`src/rtl/seq_counter_bank.sv`:
```
// rtl/seq_counter_bank.sv - bank of independent load/step/direction counters with terminal-count pulses
//
// Purpose:
//   CHANNELS independent WIDTH-bit counters. Each channel can be cleared,
//   loaded (the load value is stepped once before it is registered), or
//   enabled to step up or down by STEP. Overflow and underflow either wrap
//   (SATURATE=0) or clamp at 0 / 2^WIDTH-1 (SATURATE=1). A registered
//   terminal-count pulse follows every step that overflowed or underflowed.
//
// Parameters:
//   WIDTH     bits per channel counter
//   CHANNELS  number of channels
//   STEP      step magnitude, 1 .. 2^WIDTH-1
//   SATURATE  0 = modular wrap, 1 = clamp at the limits
//
// Ports:
//   clk         in   rising-edge clock
//   reset       in   asynchronous, active-high reset
//   clr         in   [CHANNELS]        per-channel synchronous clear (highest priority)
//   load        in   [CHANNELS]        per-channel load strobe
//   count_in    in   [CHANNELS*WIDTH]  load values, channel i at [i*WIDTH +: WIDTH]
//   en          in   [CHANNELS]        per-channel count enable
//   dir         in   [CHANNELS]        0 = up, 1 = down
//   count_out   out  [CHANNELS*WIDTH]  registered counts, same packing as count_in
//   tc          out  [CHANNELS]        registered terminal-count pulse
//   ovf_sticky  out  [CHANNELS]        sticky overflow/underflow status
//   sticky_clr  in                     clears every ovf_sticky bit
//
// Optional feature:
//   SEQ_COUNTER_STICKY_OVF_EN - when defined, ovf_sticky[i] latches every
//   terminal-count event until sticky_clr or reset (a new event wins over
//   sticky_clr at the same edge; clr[i] leaves it alone). When undefined,
//   ovf_sticky is constant 0, sticky_clr is ignored and no sticky flops exist.

module seq_counter_bank #(
  parameter int WIDTH    = 3,
  parameter int CHANNELS = 4,
  parameter int STEP     = 1,
  parameter int SATURATE = 0
) (
  input  logic                      clk,
  input  logic                      reset,
  input  logic [CHANNELS-1:0]       clr,
  input  logic [CHANNELS-1:0]       load,
  input  logic [CHANNELS*WIDTH-1:0] count_in,
  input  logic [CHANNELS-1:0]       en,
  input  logic [CHANNELS-1:0]       dir,
  output logic [CHANNELS*WIDTH-1:0] count_out,
  output logic [CHANNELS-1:0]       tc,
  output logic [CHANNELS-1:0]       ovf_sticky,
  input  logic                      sticky_clr
);

  // Step in the counter width and in the one-bit-wider arithmetic width.
  localparam logic [WIDTH-1:0] STEP_N = WIDTH'(STEP);
  localparam logic [WIDTH:0]   STEP_W = (WIDTH+1)'(STEP);
  localparam logic [WIDTH-1:0] MAX_V  = {WIDTH{1'b1}};

  for (genvar g = 0; g < CHANNELS; g++) begin : g_ch
    logic [WIDTH-1:0] cnt_q;
    logic [WIDTH-1:0] cnt_d;
    logic             tc_q;
    logic             tc_d;

    logic [WIDTH-1:0] base;
    logic [WIDTH:0]   sum_up;
    logic [WIDTH-1:0] diff_dn;
    logic             ovf;
    logic             udf;
    logic             step_act;
    logic             evt;
    logic [WIDTH-1:0] stepped;

    always_comb begin
      // A load steps from the supplied value; an enable steps from the count.
      base     = load[g] ? count_in[g*WIDTH +: WIDTH] : cnt_q;
      step_act = load[g] | en[g];

      sum_up   = {1'b0, base} + STEP_W;
      diff_dn  = base - STEP_N;
      ovf      = sum_up[WIDTH];
      udf      = ({1'b0, base} < STEP_W);

      evt      = step_act & (dir[g] ? udf : ovf);

      stepped  = dir[g] ? diff_dn : sum_up[WIDTH-1:0];
      if ((SATURATE != 0) && evt) begin
        stepped = dir[g] ? '0 : MAX_V;
      end

      cnt_d = cnt_q;
      tc_d  = 1'b0;
      if (clr[g]) begin
        cnt_d = '0;
      end else if (step_act) begin
        cnt_d = stepped;
        tc_d  = evt;
      end
    end

    always_ff @(posedge clk or posedge reset) begin
      if (reset) begin
        cnt_q <= '0;
        tc_q  <= 1'b0;
      end else begin
        cnt_q <= cnt_d;
        tc_q  <= tc_d;
      end
    end

    assign count_out[g*WIDTH +: WIDTH] = cnt_q;
    assign tc[g]                       = tc_q;

`ifdef SEQ_COUNTER_STICKY_OVF_EN
    logic sticky_q;
    logic sticky_d;

    // Set dominates the global clear so an event coinciding with it is kept.
    assign sticky_d = tc_d | (sticky_q & ~sticky_clr);

    always_ff @(posedge clk or posedge reset) begin
      if (reset) begin
        sticky_q <= 1'b0;
      end else begin
        sticky_q <= sticky_d;
      end
    end

    assign ovf_sticky[g] = sticky_q;
`endif
  end

`ifndef SEQ_COUNTER_STICKY_OVF_EN
  logic unused_sticky_clr;
  assign unused_sticky_clr = sticky_clr;
  assign ovf_sticky        = '0;
`endif

endmodule

```
`config.mk`:
```
export PLATFORM = asap7
export DESIGN_NAME = seq_counter_bank
export DESIGN_NICKNAME = d
export VERILOG_FILES = /design/src/rtl/seq_counter_bank.sv
export SDC_FILE = /design/constraint.sdc
export NUM_CORES = 1
export LEC_CHECK = 0
export ABC_AREA = 1
export BUFFER_PORTS_ARGS = -buffer_cell BUFx2_ASAP7_75t_R
export CAP_MARGIN = 20
export CORE_ASPECT_RATIO = 1.25
export CORE_MARGIN = 1
export CORE_UTILIZATION = 45
export CORNER = TC
export DETAILED_ROUTE_END_ITERATION = 16
export PLACE_DENSITY = 0.71
export SKIP_CTS_REPAIR_TIMING = 1
export SYNTH_ARGS = -nofsm -noshare
export SYNTH_HDL_FRONTEND = slang
export SYNTH_SLANG_ARGS = --single-unit
```
`constraint.sdc`:
```
# times in ps, capacitances in fF
create_clock -name clk -period 270 [get_ports clk]
set_input_delay 13.5 -clock clk [delete_from_list [all_inputs] [get_ports clk]]
set_output_delay 13.5 -clock clk [all_outputs]
set_load 1 [all_outputs]
```
Word level (Yosys, flattened, before mapping). Cells that the tools add are included.

Register bits: 16. Bits of input ports: 31. Output and inout port bits: 20. Logic and storage cells: 60.

Add/subtract/negate cells: 8. $lt $le $gt $ge: 4. Multiplexer cells: 28. Bitwise gates (word level): 8. Reduce and logical (&&, ||, !) cells: 4.

Operators by type and width (count): $mux 3 (16); $add 3x1->4 const B (4); $lt 3x1->1 const B (4); $mux 1 (12); $sub 3x1->3 const B (4); $reduce_bool 2->1 (4); $and 1x1->1 (4); $or 1x1->1 (4).

Depth between registers and ports, before layout. Gate-level depths: netlist of the first run.

Depth after elaboration: 6. Gate-level depth with buffers: 7. Mapped depth without buffers: 6.

Worst setup path after synthesis of the first run. No wires, ideal clock.

Path kind: reg2reg. From: register g_ch[3].cnt_q[0]. To: register g_ch[3].cnt_q[1]. Library setup time: 27.7 ps. Data arrival time: 181.1 ps. Data required time: 242.3 ps. Setup slack: 61.2 ps. Stages on the path, launching flop included: 6. Buffers on the path: 0. Clock period less this slack: 208.8 ps. Path through: DFFASRHQNx1 > NOR2x1 > NOR2x2 > XOR2x1 > XOR2x1 > OAI21x1.

Word-level cells in the longest chain between the ends: 5. Elaborated cells between the ends (all ways): 6. Those cells by class: add/sub (2); mux (4).

RTL lines: from (decl) (RTL line 60) `logic [WIDTH-1:0] cnt_q;`; from (signal assigned) (RTL line 106) `cnt_q <= cnt_d;`; $mux 3 * (RTL line 76) `base = load[g] ? count_in[g*WIDTH +: WIDTH] : cnt_q;`; $add 3x1->4 / $sub 3x1->3 (equally long branches) (RTL line 79, 80); $mux 3 * (RTL line 86) `stepped = dir[g] ? diff_dn : sum_up[WIDTH-1:0];`; $mux 3 * (RTL line 95) `end else if (step_act) begin`; $mux 3 * (RTL line 93) `if (clr[g]) begin`.

Every way passes the cells marked *; elsewhere a longest branch is shown, timed or not. The select of a mux whose other input is x is not followed. A chain may end at the register's enable or synchronous reset.

Worst setup path after layout of the first run.
From: register g_ch[1].cnt_q[0]. To: register g_ch[1].cnt_q[1].

Word-level cells in the longest chain between the ends: 5. Elaborated cells between the ends (all ways): 6. Those cells by class: add/sub (2); mux (4).

RTL lines (RTL line): from (decl) (60); from (signal assigned) (106); $mux 3 * (76); $add 3x1->4 / $sub 3x1->3 (equally long branches) (79, 80); $mux 3 * (86); $mux 3 * (95); $mux 3 * (93).

Marked as above.

==> flow_metrics.tcl, run 1 <==
set metrics [dict create \
    synth_largest_area_cell "DFFASRHQNx1" \
    path_buf_inv 0 \
    grt_overflow 0 \
    dpl_cell_area_um2 27.4 \
    hp-class "in2async" \
    viasPerCell 5.21 \
    rrSetupSlack_ps 57 \
    drt-initial-drc-count 8 \
    final_cell_area_um2 28.3 \
    fin_crit_sh 0.787 \
    reg2reg_depth 5 \
    ir_drop_mv 1.70 \
    cts_tree "built" \
    clock-root-buffer "BUFx2" \
    r2r-end "g_ch[1].cnt_q[1]" \
    hpwl_um 318 \
    r2r_start "g_ch[1].cnt_q[0]" \
    dr_wl_m3_um 183 \
    final-setup-viol-count 0 \
    grt_pass1_vias 1614 \
    clock-sinks 16 \
    grt_pass1_wl_um 621 \
    track_usage 0.0569 \
    ys_ff_latch 16 \
    powerDensity_mw_per_mm2 6640 \
    rows 29 \
    crit_cells 5 \
    p_leak_nw 18.4 \
    area_growth_pct 23.1 \
    ys_seq_area_frac 0.264 \
    num_vias 1626 \
    n_fill_cell 324 \
    die_area_um2 83.9 \
    num-nets-final 287 \
    io_buffers 45 \
    clk_latency_ps 43 \
    worstPathRequired_ps 297 \
    synth_area_um2 23.0 \
    hold-worst-slack_ps -3.91 \
    worst_pin_slew_ps 138 \
    routedWlPerCell_um 1.16 \
    syn_inst 190 \
    cap_violations 0 \
    cp-end-kind "register" \
    synth_area_per_cell_um2 0.121 \
    tns_ps 0 \
    cp_common_cell "XOR2x1" \
    cp-endpoint "g_ch[1].cnt_q[1]" \
    synthDistinctLibCells 23 \
    slew_violations 0 \
    skew_ps 3.71 \
    drive_above_1_share 0.315 \
    m2_length_um 124 \
    power_mw 0.188 \
    place_congestion 0.516 \
    crit_family "flip-flops" \
    report.final.hold_viol_count 8 \
    numCtsBuffers 3 \
    fmaxAchievable_mhz 4700 \
    synth_top_area_frac 0.264 \
    initial_core_util 0.465 \
    wl_um 362 \
    max_stage_delay_ps 81 \
    h-tree-depth 1 \
    postRouteAntennaNets 0 \
    die_w_um 8.40 \
    rsz0062_at_grt "false" \
    yosysWarningCount 1 \
    clock_path_buffers 2 \
    diodes 0 \
    cp_max_fo 4 \
    crit_path_start "g_ch[1].cnt_q[0]" \
    grt_max_degree 17 \
    core_region_area_um2 49.5 \
    yosys-top-cells-area "DFFASRHQNx1 26%, OAI21x1 13%, NAND2x1 12%" \
    ioPinCount 51 \
    die_y_um 9.99 \
    crit_arrival_ps 239 \
    slew_headroom 0.569 \
    path_cells "NOR2x1 > NOR2x2 > XOR2x1 > XOR2x1 > OAI21x1" \
    run_status "finished, violations left" \
    wl_m4_um 38 \
    startpoint_type "register" \
    violations "negative hold slack" \
    drc_errors 0 \
    cp_slowest_cell "DFFASRHQNx1" \
    path_class "reg2reg" \
    clkTransAtPathRegs_ps 28 \
    timing.final.crit_period_ps 213 \
    dr.pass1.iters 4 \
]
-- cells by family (layout without fill, tap and decap cells) --
family                 count (synthesis)  after routing  synth area share
other                                  2             20           0.00380
buffers and inverters                 44             90             0.122
AND/OR/NAND/NOR                       75             75             0.328
flip-flops                            16             16             0.264
AO/OA/AOI/OAI                         47             47             0.238
XOR/XNOR                               6              6            0.0456
-- synthesized netlist by cell type --
cell,n
NAND2x2,3
OAI21x1,25
AND2x2,7
BUFx12f,2
NOR2x2,8
BUFx6f,2
NAND2x1,31
OAI22x1,3
NOR2x1,10
XOR2x1,6
TIELOx1,1
BUFx2,8
INVx1,32
AOI21x1,14
AO22x1,1
OR3x1,4
NAND3x1,4
AND3x1,1
TIEHIx1,1
AO21x1,4
OR2x2,4
OR4x1,3
DFFASRHQNx1,16
-- routing by layer --
| layer | GRT usage | part of all wire | vias up |
|---|---|---|---|
| M1 | - | - | 687 |
| M2 | 0.109 | 0.34 | 849 |
| M3 | 0.120 | 0.51 | 68 |
| M4 | 0.0320 | 0.10 | 22 |
| M5 | 0.0159 | 0.041 | 0 |
| M6 | 0 | 0 | 0 |
| M7 | 0 | 0 | - |
-- power by group --
| part | total (mW) | leakage, nW | internal (mW) | switching [mW] |
|---|---|---|---|---|
| Clock | 0.0324 | 0.205 | 0.0116 | 0.0208 |
| Combinational | 0.0918 | 15.7 | 0.0387 | 0.0531 |
| Sequential | 0.0638 | 2.51 | 0.0564 | 0.00743 |
| Total | 0.188 | 18.4 | 0.107 | 0.0814 |
-- how the worst min path moves through the flow --
stage / from / slack [ps] / depth (start not counted) / end
finish: reset / -4 / 2 / g_ch[2].cnt_q[2]
global route: reset / 1 / 2 / g_ch[2].cnt_q[2]
global placement: count_in[0] / 46 / 4 / g_ch[0].cnt_q[0]
CTS: count_in[0] / -6 / 4 / g_ch[0].cnt_q[0]
floorplan: reset / 25 / 1 / g_ch[0].cnt_q[0]
detailed placement: clr[1] / 46 / 3 / g_ch[1].cnt_q[0]
-- layout make-up --
cell class	count	area, µm²	share of cell area
timing repair buffer	55	4.01	0.142
inverter	32	1.40	0.0494
clock buffer	3	0.219	0.00772
multi-input combinational	128	14.1	0.496
tap	58	1.69	0.0597
sequential	16	6.07	0.214
tie	20	0.875	0.0309
-- registers in the layout (all words and copies together) (netlist names) --
signal,count
g_ch.cnt_q,12
g_ch.tc_q,4
-- placed cells by master (no fill, tap or decap), drive strengths merged, types with 4 or more instances in the layout --
| cell type | count |
|---|---|
| AND2 | 7 |
| AO21 | 4 |
| AOI21 | 14 |
| BUF | 58 |
| DFFASRHQN | 16 |
| INV | 32 |
| NAND2 | 34 |
| NAND3 | 4 |
| NOR2 | 18 |
| OAI21 | 25 |
| OR2 | 4 |
| OR3 | 4 |
| TIEHI | 16 |
| TIELO | 4 |
| XOR2 | 6 |
-- metrics by stage --
stage | std cells | utilization | hold WS (ps) | setup WS, ps
floorplan | 208 | - | 24.8 | 61.2
global placement | 299 | 0.553 | 46.1 | 53.6
detailed placement | 299 | 0.553 | 46.4 | 52.3
CTS | 302 | 0.558 | -5.87 | 55.8
global route | 312 | 0.572 | 1.36 | 48.8
finish | 312 | 0.572 | -3.91 | 57.5
Note: power is estimated with default switching activity, not from simulation.
==> run 2, diff against run 1 <==
--- a/config.mk
+++ b/config.mk
@@ -13,7 +13,7 @@
 export CORE_UTILIZATION = 45
 export CORNER = TC
 export DETAILED_ROUTE_END_ITERATION = 16
-export PLACE_DENSITY = 0.71
+export PLACE_DENSITY = 0.74
 export SKIP_CTS_REPAIR_TIMING = 1
 export SYNTH_ARGS = -nofsm -noshare
 export SYNTH_HDL_FRONTEND = slang
==> constraint.sdc (replaced) <==
# times in ps, capacitances in fF
create_clock -name clk -period 173 [get_ports clk]
set_input_delay 8.65 -clock clk [delete_from_list [all_inputs] [get_ports clk]]
set_output_delay 8.65 -clock clk [all_outputs]
set_load 1 [all_outputs]
==> run 2 against run 1 <==
  * The flow finishes with violations (negative setup slack)
  * Design area up 14%
  * Clock skew up 0.43 ps
  * Non-clock buffer count up 41
  * Largest cell class unchanged
==> flow_metrics.tcl, run 2 (synthesized netlist as in run 1, its figures left out) <==
set metrics [dict create \
    run_status "finished, violations left" \
    violations "negative setup slack" \
    slew_violations 0 \
    rsz0062_at_grt "true" \
    skew_ps 4.14 \
    drc_errors 0 \
    layout_common_cells "56 x BUFx2, 42 x BUFx3, 31 x NAND2x1, 25 x OAI21x1, 23 x INVx1" \
    tns_ps -288 \
    hp-class "in2reg" \
    num-nets-final 328 \
    drt-initial-drc-count 4 \
    routedWlPerCell_um 1.19 \
    crit_path_start "g_ch[0].cnt_q[0]" \
    n_fill_cell 310 \
    grt_pass1_wl_um 703 \
    dpl_cell_area_um2 30.0 \
    clock-root-buffer "BUFx2" \
    die_y_um 9.99 \
    initial_core_util 0.465 \
    fmaxAchievable_mhz 5040 \
    wl_um 420 \
    powerDensity_mw_per_mm2 11000 \
    largestRegisters "g_ch.cnt_q x12, g_ch.tc_q x4" \
    clk_latency_ps 45 \
    slew_headroom 0.554 \
    h-tree-depth 1 \
    num_vias 1836 \
    die_area_um2 83.9 \
    finish.utilization 0.653 \
    report.final.hold_viol_count 0 \
    regArea_um2 6.07 \
    rows 29 \
    core_region_area_um2 49.5 \
    grt_overflow 0 \
    io_buffers 45 \
    path_class "reg2reg" \
    ioPinCount 51 \
    final_cell_area_um2 32.3 \
    area_growth_pct 40.4 \
    viasPerCell 5.19 \
    grt_max_degree 17 \
    place_congestion 0.518 \
    cp_max_fo 3 \
    cp-end-kind "register" \
    reg2reg_depth 5 \
    r2r_start "g_ch[0].cnt_q[0]" \
    whs_endpoint "g_ch[3].cnt_q[2]" \
    hold_start "dir[3]" \
    timing.final.ws_setup_ps -25.2 \
    pre_cts_slack_ps -29.7 \
    top_register "g_ch.cnt_q" \
    numCtsBuffers 3 \
    rrSetupSlack_ps -25 \
    worstPathRequired_ps 203 \
    cts_tree "built" \
    multi_input_area_um2 14.1 \
    p_leak_nw 24.0 \
    grt_pass1_vias 1791 \
    mostFrequentLayoutCell "BUFx2" \
    track_usage 0.0643 \
    die_w_um 8.40 \
    timing.final.crit_period_ps 198 \
    clock_path_buffers 2 \
    cap_violations 0 \
    clkTransAtPathRegs_ps 31 \
    hpwl_um 352 \
    holdPathStages 4 \
    final-setup-viol-count 20 \
    drive_above_1_share 0.446 \
    dr.pass1.iters 4 \
    ir_drop_mv 2.69 \
    largest_reg_flops 12 \
    postRouteAntennaNets 0 \
    crit_arrival_ps 229 \
    diodes 0 \
    worst_pin_slew_ps 143 \
    r2r-end "g_ch[0].cnt_q[1]" \
    startpoint_type "register" \
    clock-sinks 16 \
    fin_crit_sh 1.15 \
]
run 2: cell count changes in the layout (fill, tap and decap cells not counted):
cell    change
AO22x1      -1
AO22x2      +1
BUFx2       -2
BUFx3      +42
BUFx6f      +1
BUFx8       +1
INVx1       -9
INVx2       +9
run 2: worst max path at each step:
stage                             to  cells past startpoint  slack [ps]
global route        g_ch[2].cnt_q[1]                      6         -33
finish              g_ch[0].cnt_q[1]                      5         -25
global placement    g_ch[1].cnt_q[1]                      5         -28
CTS                 g_ch[1].cnt_q[1]                      5         -28
floorplan           g_ch[3].cnt_q[1]                      5         -35
detailed placement  g_ch[1].cnt_q[1]                      5         -30
run 2: layout make-up:
class	count	area share
clock buffers	4	0.0122
inverters	32	0.0474
multi-input cells	128	0.435
flip-flops and latches	16	0.188
well taps	58	0.0523
tie cells	20	0.0271
repair buffers	96	0.238
run 2: where the power goes:
group	internal [mW]	total [mW]	switching [mW]
Sequential	0.0879	0.0967	0.00882
Combinational	0.0897	0.185	0.0953
Clock	0.0372	0.0735	0.0363
run 2: per-layer routing:
| layer | wire (µm) | GRT usage |
|---|---|---|
| M2 | 140 | 0.125 |
| M3 | 221 | 0.136 |
| M4 | 34 | 0.0249 |
| M5 | 23 | 0.0262 |
| M6 | 0 | 0 |
| M7 | 0 | 0 |
run 2: critical path: stages (launching register included):
cell	delay, ps
DFFASRHQNx1	80
NOR2x2	19
NOR2x2	15
XOR2x1	28
XOR2x1	27
OAI21x1	15
run 2: metrics by stage:
stage,hold slack [ps],cells,power [mW]
5_1_grt,0.876,354,0.372
3_5_place_dp,41.4,328,0.267
4_1_cts,-13.4,332,0.340
6_report,1.82,354,0.355
2_1_floorplan,20.0,208,0.215
3_3_place_gp,41.6,328,0.265
==> run 3, diff against run 2 <==
--- a/config.mk
+++ b/config.mk
@@ -13,7 +13,8 @@
 export CORE_UTILIZATION = 45
 export CORNER = TC
 export DETAILED_ROUTE_END_ITERATION = 16
-export PLACE_DENSITY = 0.74
+export GPL_TIMING_DRIVEN = 0
+export PLACE_DENSITY = 0.71
 export SKIP_CTS_REPAIR_TIMING = 1
 export SYNTH_ARGS = -nofsm -noshare
 export SYNTH_HDL_FRONTEND = slang
==> constraint.sdc (replaced) <==
# times in ps, capacitances in fF
create_clock -name clk -period 255 [get_ports clk]
set_input_delay 12.75 -clock clk [delete_from_list [all_inputs] [get_ports clk]]
set_output_delay 12.75 -clock clk [all_outputs]
set_load 1 [all_outputs]
==> run 3 against run 2 <==
  * The run now ends clean
  * Die area stayed put
  * First-iteration DRC count increased by 50%
  * Clock power down 34%
  * Core utilization fell by 4.3 points
  * Clock skew up 1.1 ps
  * Sequential share of layout area rose by 1.3 points
  * Sequential power fell by 30%
  * Flip-flop and latch count unchanged
  * Cell count is 7.1% lower
  * Clock-buffer cell count unchanged
  * Combinational power down 44%
  * Critical path type unchanged
  * Largest cell class unchanged
==> flow_metrics.tcl, run 3 (synthesized netlist as in run 1, its figures left out) <==
set metrics [dict create \
    track_usage 0.0570 \
    grt_overflow 0 \
    cp-end-kind "register" \
    final-setup-viol-count 0 \
    hp-class "in2reg" \
    area_growth_pct 31.2 \
    clock_power_share 0.219 \
    switching_share 0.403 \
    mostFrequentLayoutCell "BUFx2" \
    postRouteAntennaNets 0 \
    pre_cts_slack_ps 37.7 \
    grt_max_degree 17 \
    layout_common_cells "70 x BUFx2, 32 x INVx1, 31 x NAND2x1, 25 x OAI21x1" \
    ioPinCount 51 \
    max_stage_delay_ps 81 \
    cp_slowest_cell "DFFASRHQNx1" \
    worst_pin_slew_ps 135 \
    clock_path_buffers 2 \
    place_congestion 0.522 \
    finish.utilization 0.610 \
    grt_pass1_wl_um 630 \
    path_class "reg2reg" \
    path_cells "NOR2x1 > NOR2x2 > XOR2x1 > XOR2x1 > OAI21x1" \
    largest_reg_flops 12 \
    ir_drop_mv 1.84 \
    clkTransAtPathRegs_ps 26 \
    num_vias 1649 \
    path_buf_inv 0 \
    p_int_mw 0.131 \
    h-tree-depth 1 \
    slew_headroom 0.578 \
    diodes 0 \
    worstPathRequired_ps 282 \
    wl_um 370 \
    timing.final.ws_setup_ps 43.3 \
    startpoint_type "register" \
    initial_core_util 0.465 \
    clk_latency_ps 45 \
    skew_ps 5.21 \
    fmaxAchievable_mhz 4720 \
    tns_ps 0 \
    num-nets-final 303 \
    switching_power_mw 0.0887 \
    largestRegisters "g_ch.cnt_q x12, g_ch.tc_q x4" \
    p_leak_nw 21.2 \
    die_area_um2 83.9 \
    seq_power_share 0.307 \
    hpwl_um 331 \
    clock-sinks 16 \
    rrSetupSlack_ps 43 \
    rsz0062_at_grt "false" \
    dr.pass1.iters 3 \
    io_buffers 45 \
    slew_violations 0 \
    cp_max_fo 4 \
    cp_common_cell "XOR2x1" \
    core_region_area_um2 49.5 \
    drive_above_1_share 0.358 \
    powerDensity_mw_per_mm2 7290 \
    numCtsBuffers 3 \
    routedWlPerCell_um 1.12 \
    drc_errors 0 \
    viasPerCell 5.01 \
    run_status "finished, final reports clean" \
    cap_violations 0 \
    cts_tree "built" \
    report.final.hold_viol_count 0 \
    top_register "g_ch.cnt_q" \
    rows 29 \
    crit_family "flip-flops" \
    die_w_um 8.40 \
    timing.final.crit_period_ps 212 \
    die_y_um 9.99 \
    fin_crit_sh 0.830 \
    comb_power_share 0.473 \
    clock-root-buffer "BUFx2" \
    crit_arrival_ps 239 \
    grt_pass1_vias 1685 \
    drt-initial-drc-count 6 \
]
[run 3: cell types whose count changed in the layout (fill, tap and decap cells not counted)]
cell	delta
BUFx3	-42
BUFx12f	+2
AO22x2	-1
BUFx6f	+1
INVx1	+9
BUFx2	+14
AO22x1	+1
INVx2	-9
[run 3: routing by layer]
layer / share of wire / up-vias / wire length [µm] / global-route usage
M1: - / 720 / - / -
M2: 0.34 / 842 / 124 / 0.110
M3: 0.52 / 65 / 192 / 0.120
M4: 0.10 / 22 / 38 / 0.0315
M5: 0.041 / 0 / 15 / 0.0154
M6: 0 / 0 / 0 / 0
M7: 0 / - / 0 / 0
[run 3: power groups by stage]
stage,logic [mW],registers [mW],clock network [mW]
global placement,0.100,0.0694,0
global route,0.110,0.0683,0.0503
detailed placement,0.101,0.0695,0
floorplan,0.0775,0.0684,0
finish,0.104,0.0676,0.0483
CTS,0.101,0.0678,0.0487
[run 3: cell type report]
cell class	count	area (µm²)
inverter	32	1.40
tie	20	0.875
buffer	12	1.40
clock buffer	4	0.394
sequential	16	6.07
timing repair buffer	59	4.30
fill	305	19.3
tap	58	1.69
multi-input combinational	128	14.1
[run 3: worst paths after layout]
check | from | to | cells past startpoint
worst max-delay path | g_ch[1].cnt_q[0] | g_ch[1].cnt_q[1] | 5
worst min-delay path | en[1] | g_ch[1].cnt_q[1] | 3
worst max register to register | g_ch[1].cnt_q[0] | g_ch[1].cnt_q[1] | 5
worst min register to register | g_ch[3].cnt_q[2] | g_ch[3].cnt_q[2] | 3
max in group asynchronous | reset | g_ch[3].cnt_q[0] | 3
min in group asynchronous | reset | g_ch[2].cnt_q[2] | 3
[run 3: stage by stage]
step,hold WS [ps],power (mW),area [µm²],instances
detailed placement,45.8,0.170,28.8,311
floorplan,24.1,0.146,23.8,208
global route,2.20,0.229,30.2,329
CTS,-8.27,0.218,29.2,315
global placement,45.8,0.170,28.8,311
finish,2.12,0.220,30.2,329
[run 3: worst register-to-register path, stage delays in order, from the launching register on]
cell and delay, ps:
DFFASRHQNx1 81, NOR2x1 25, NOR2x2 20, XOR2x1 30
XOR2x1 27, OAI21x1 14
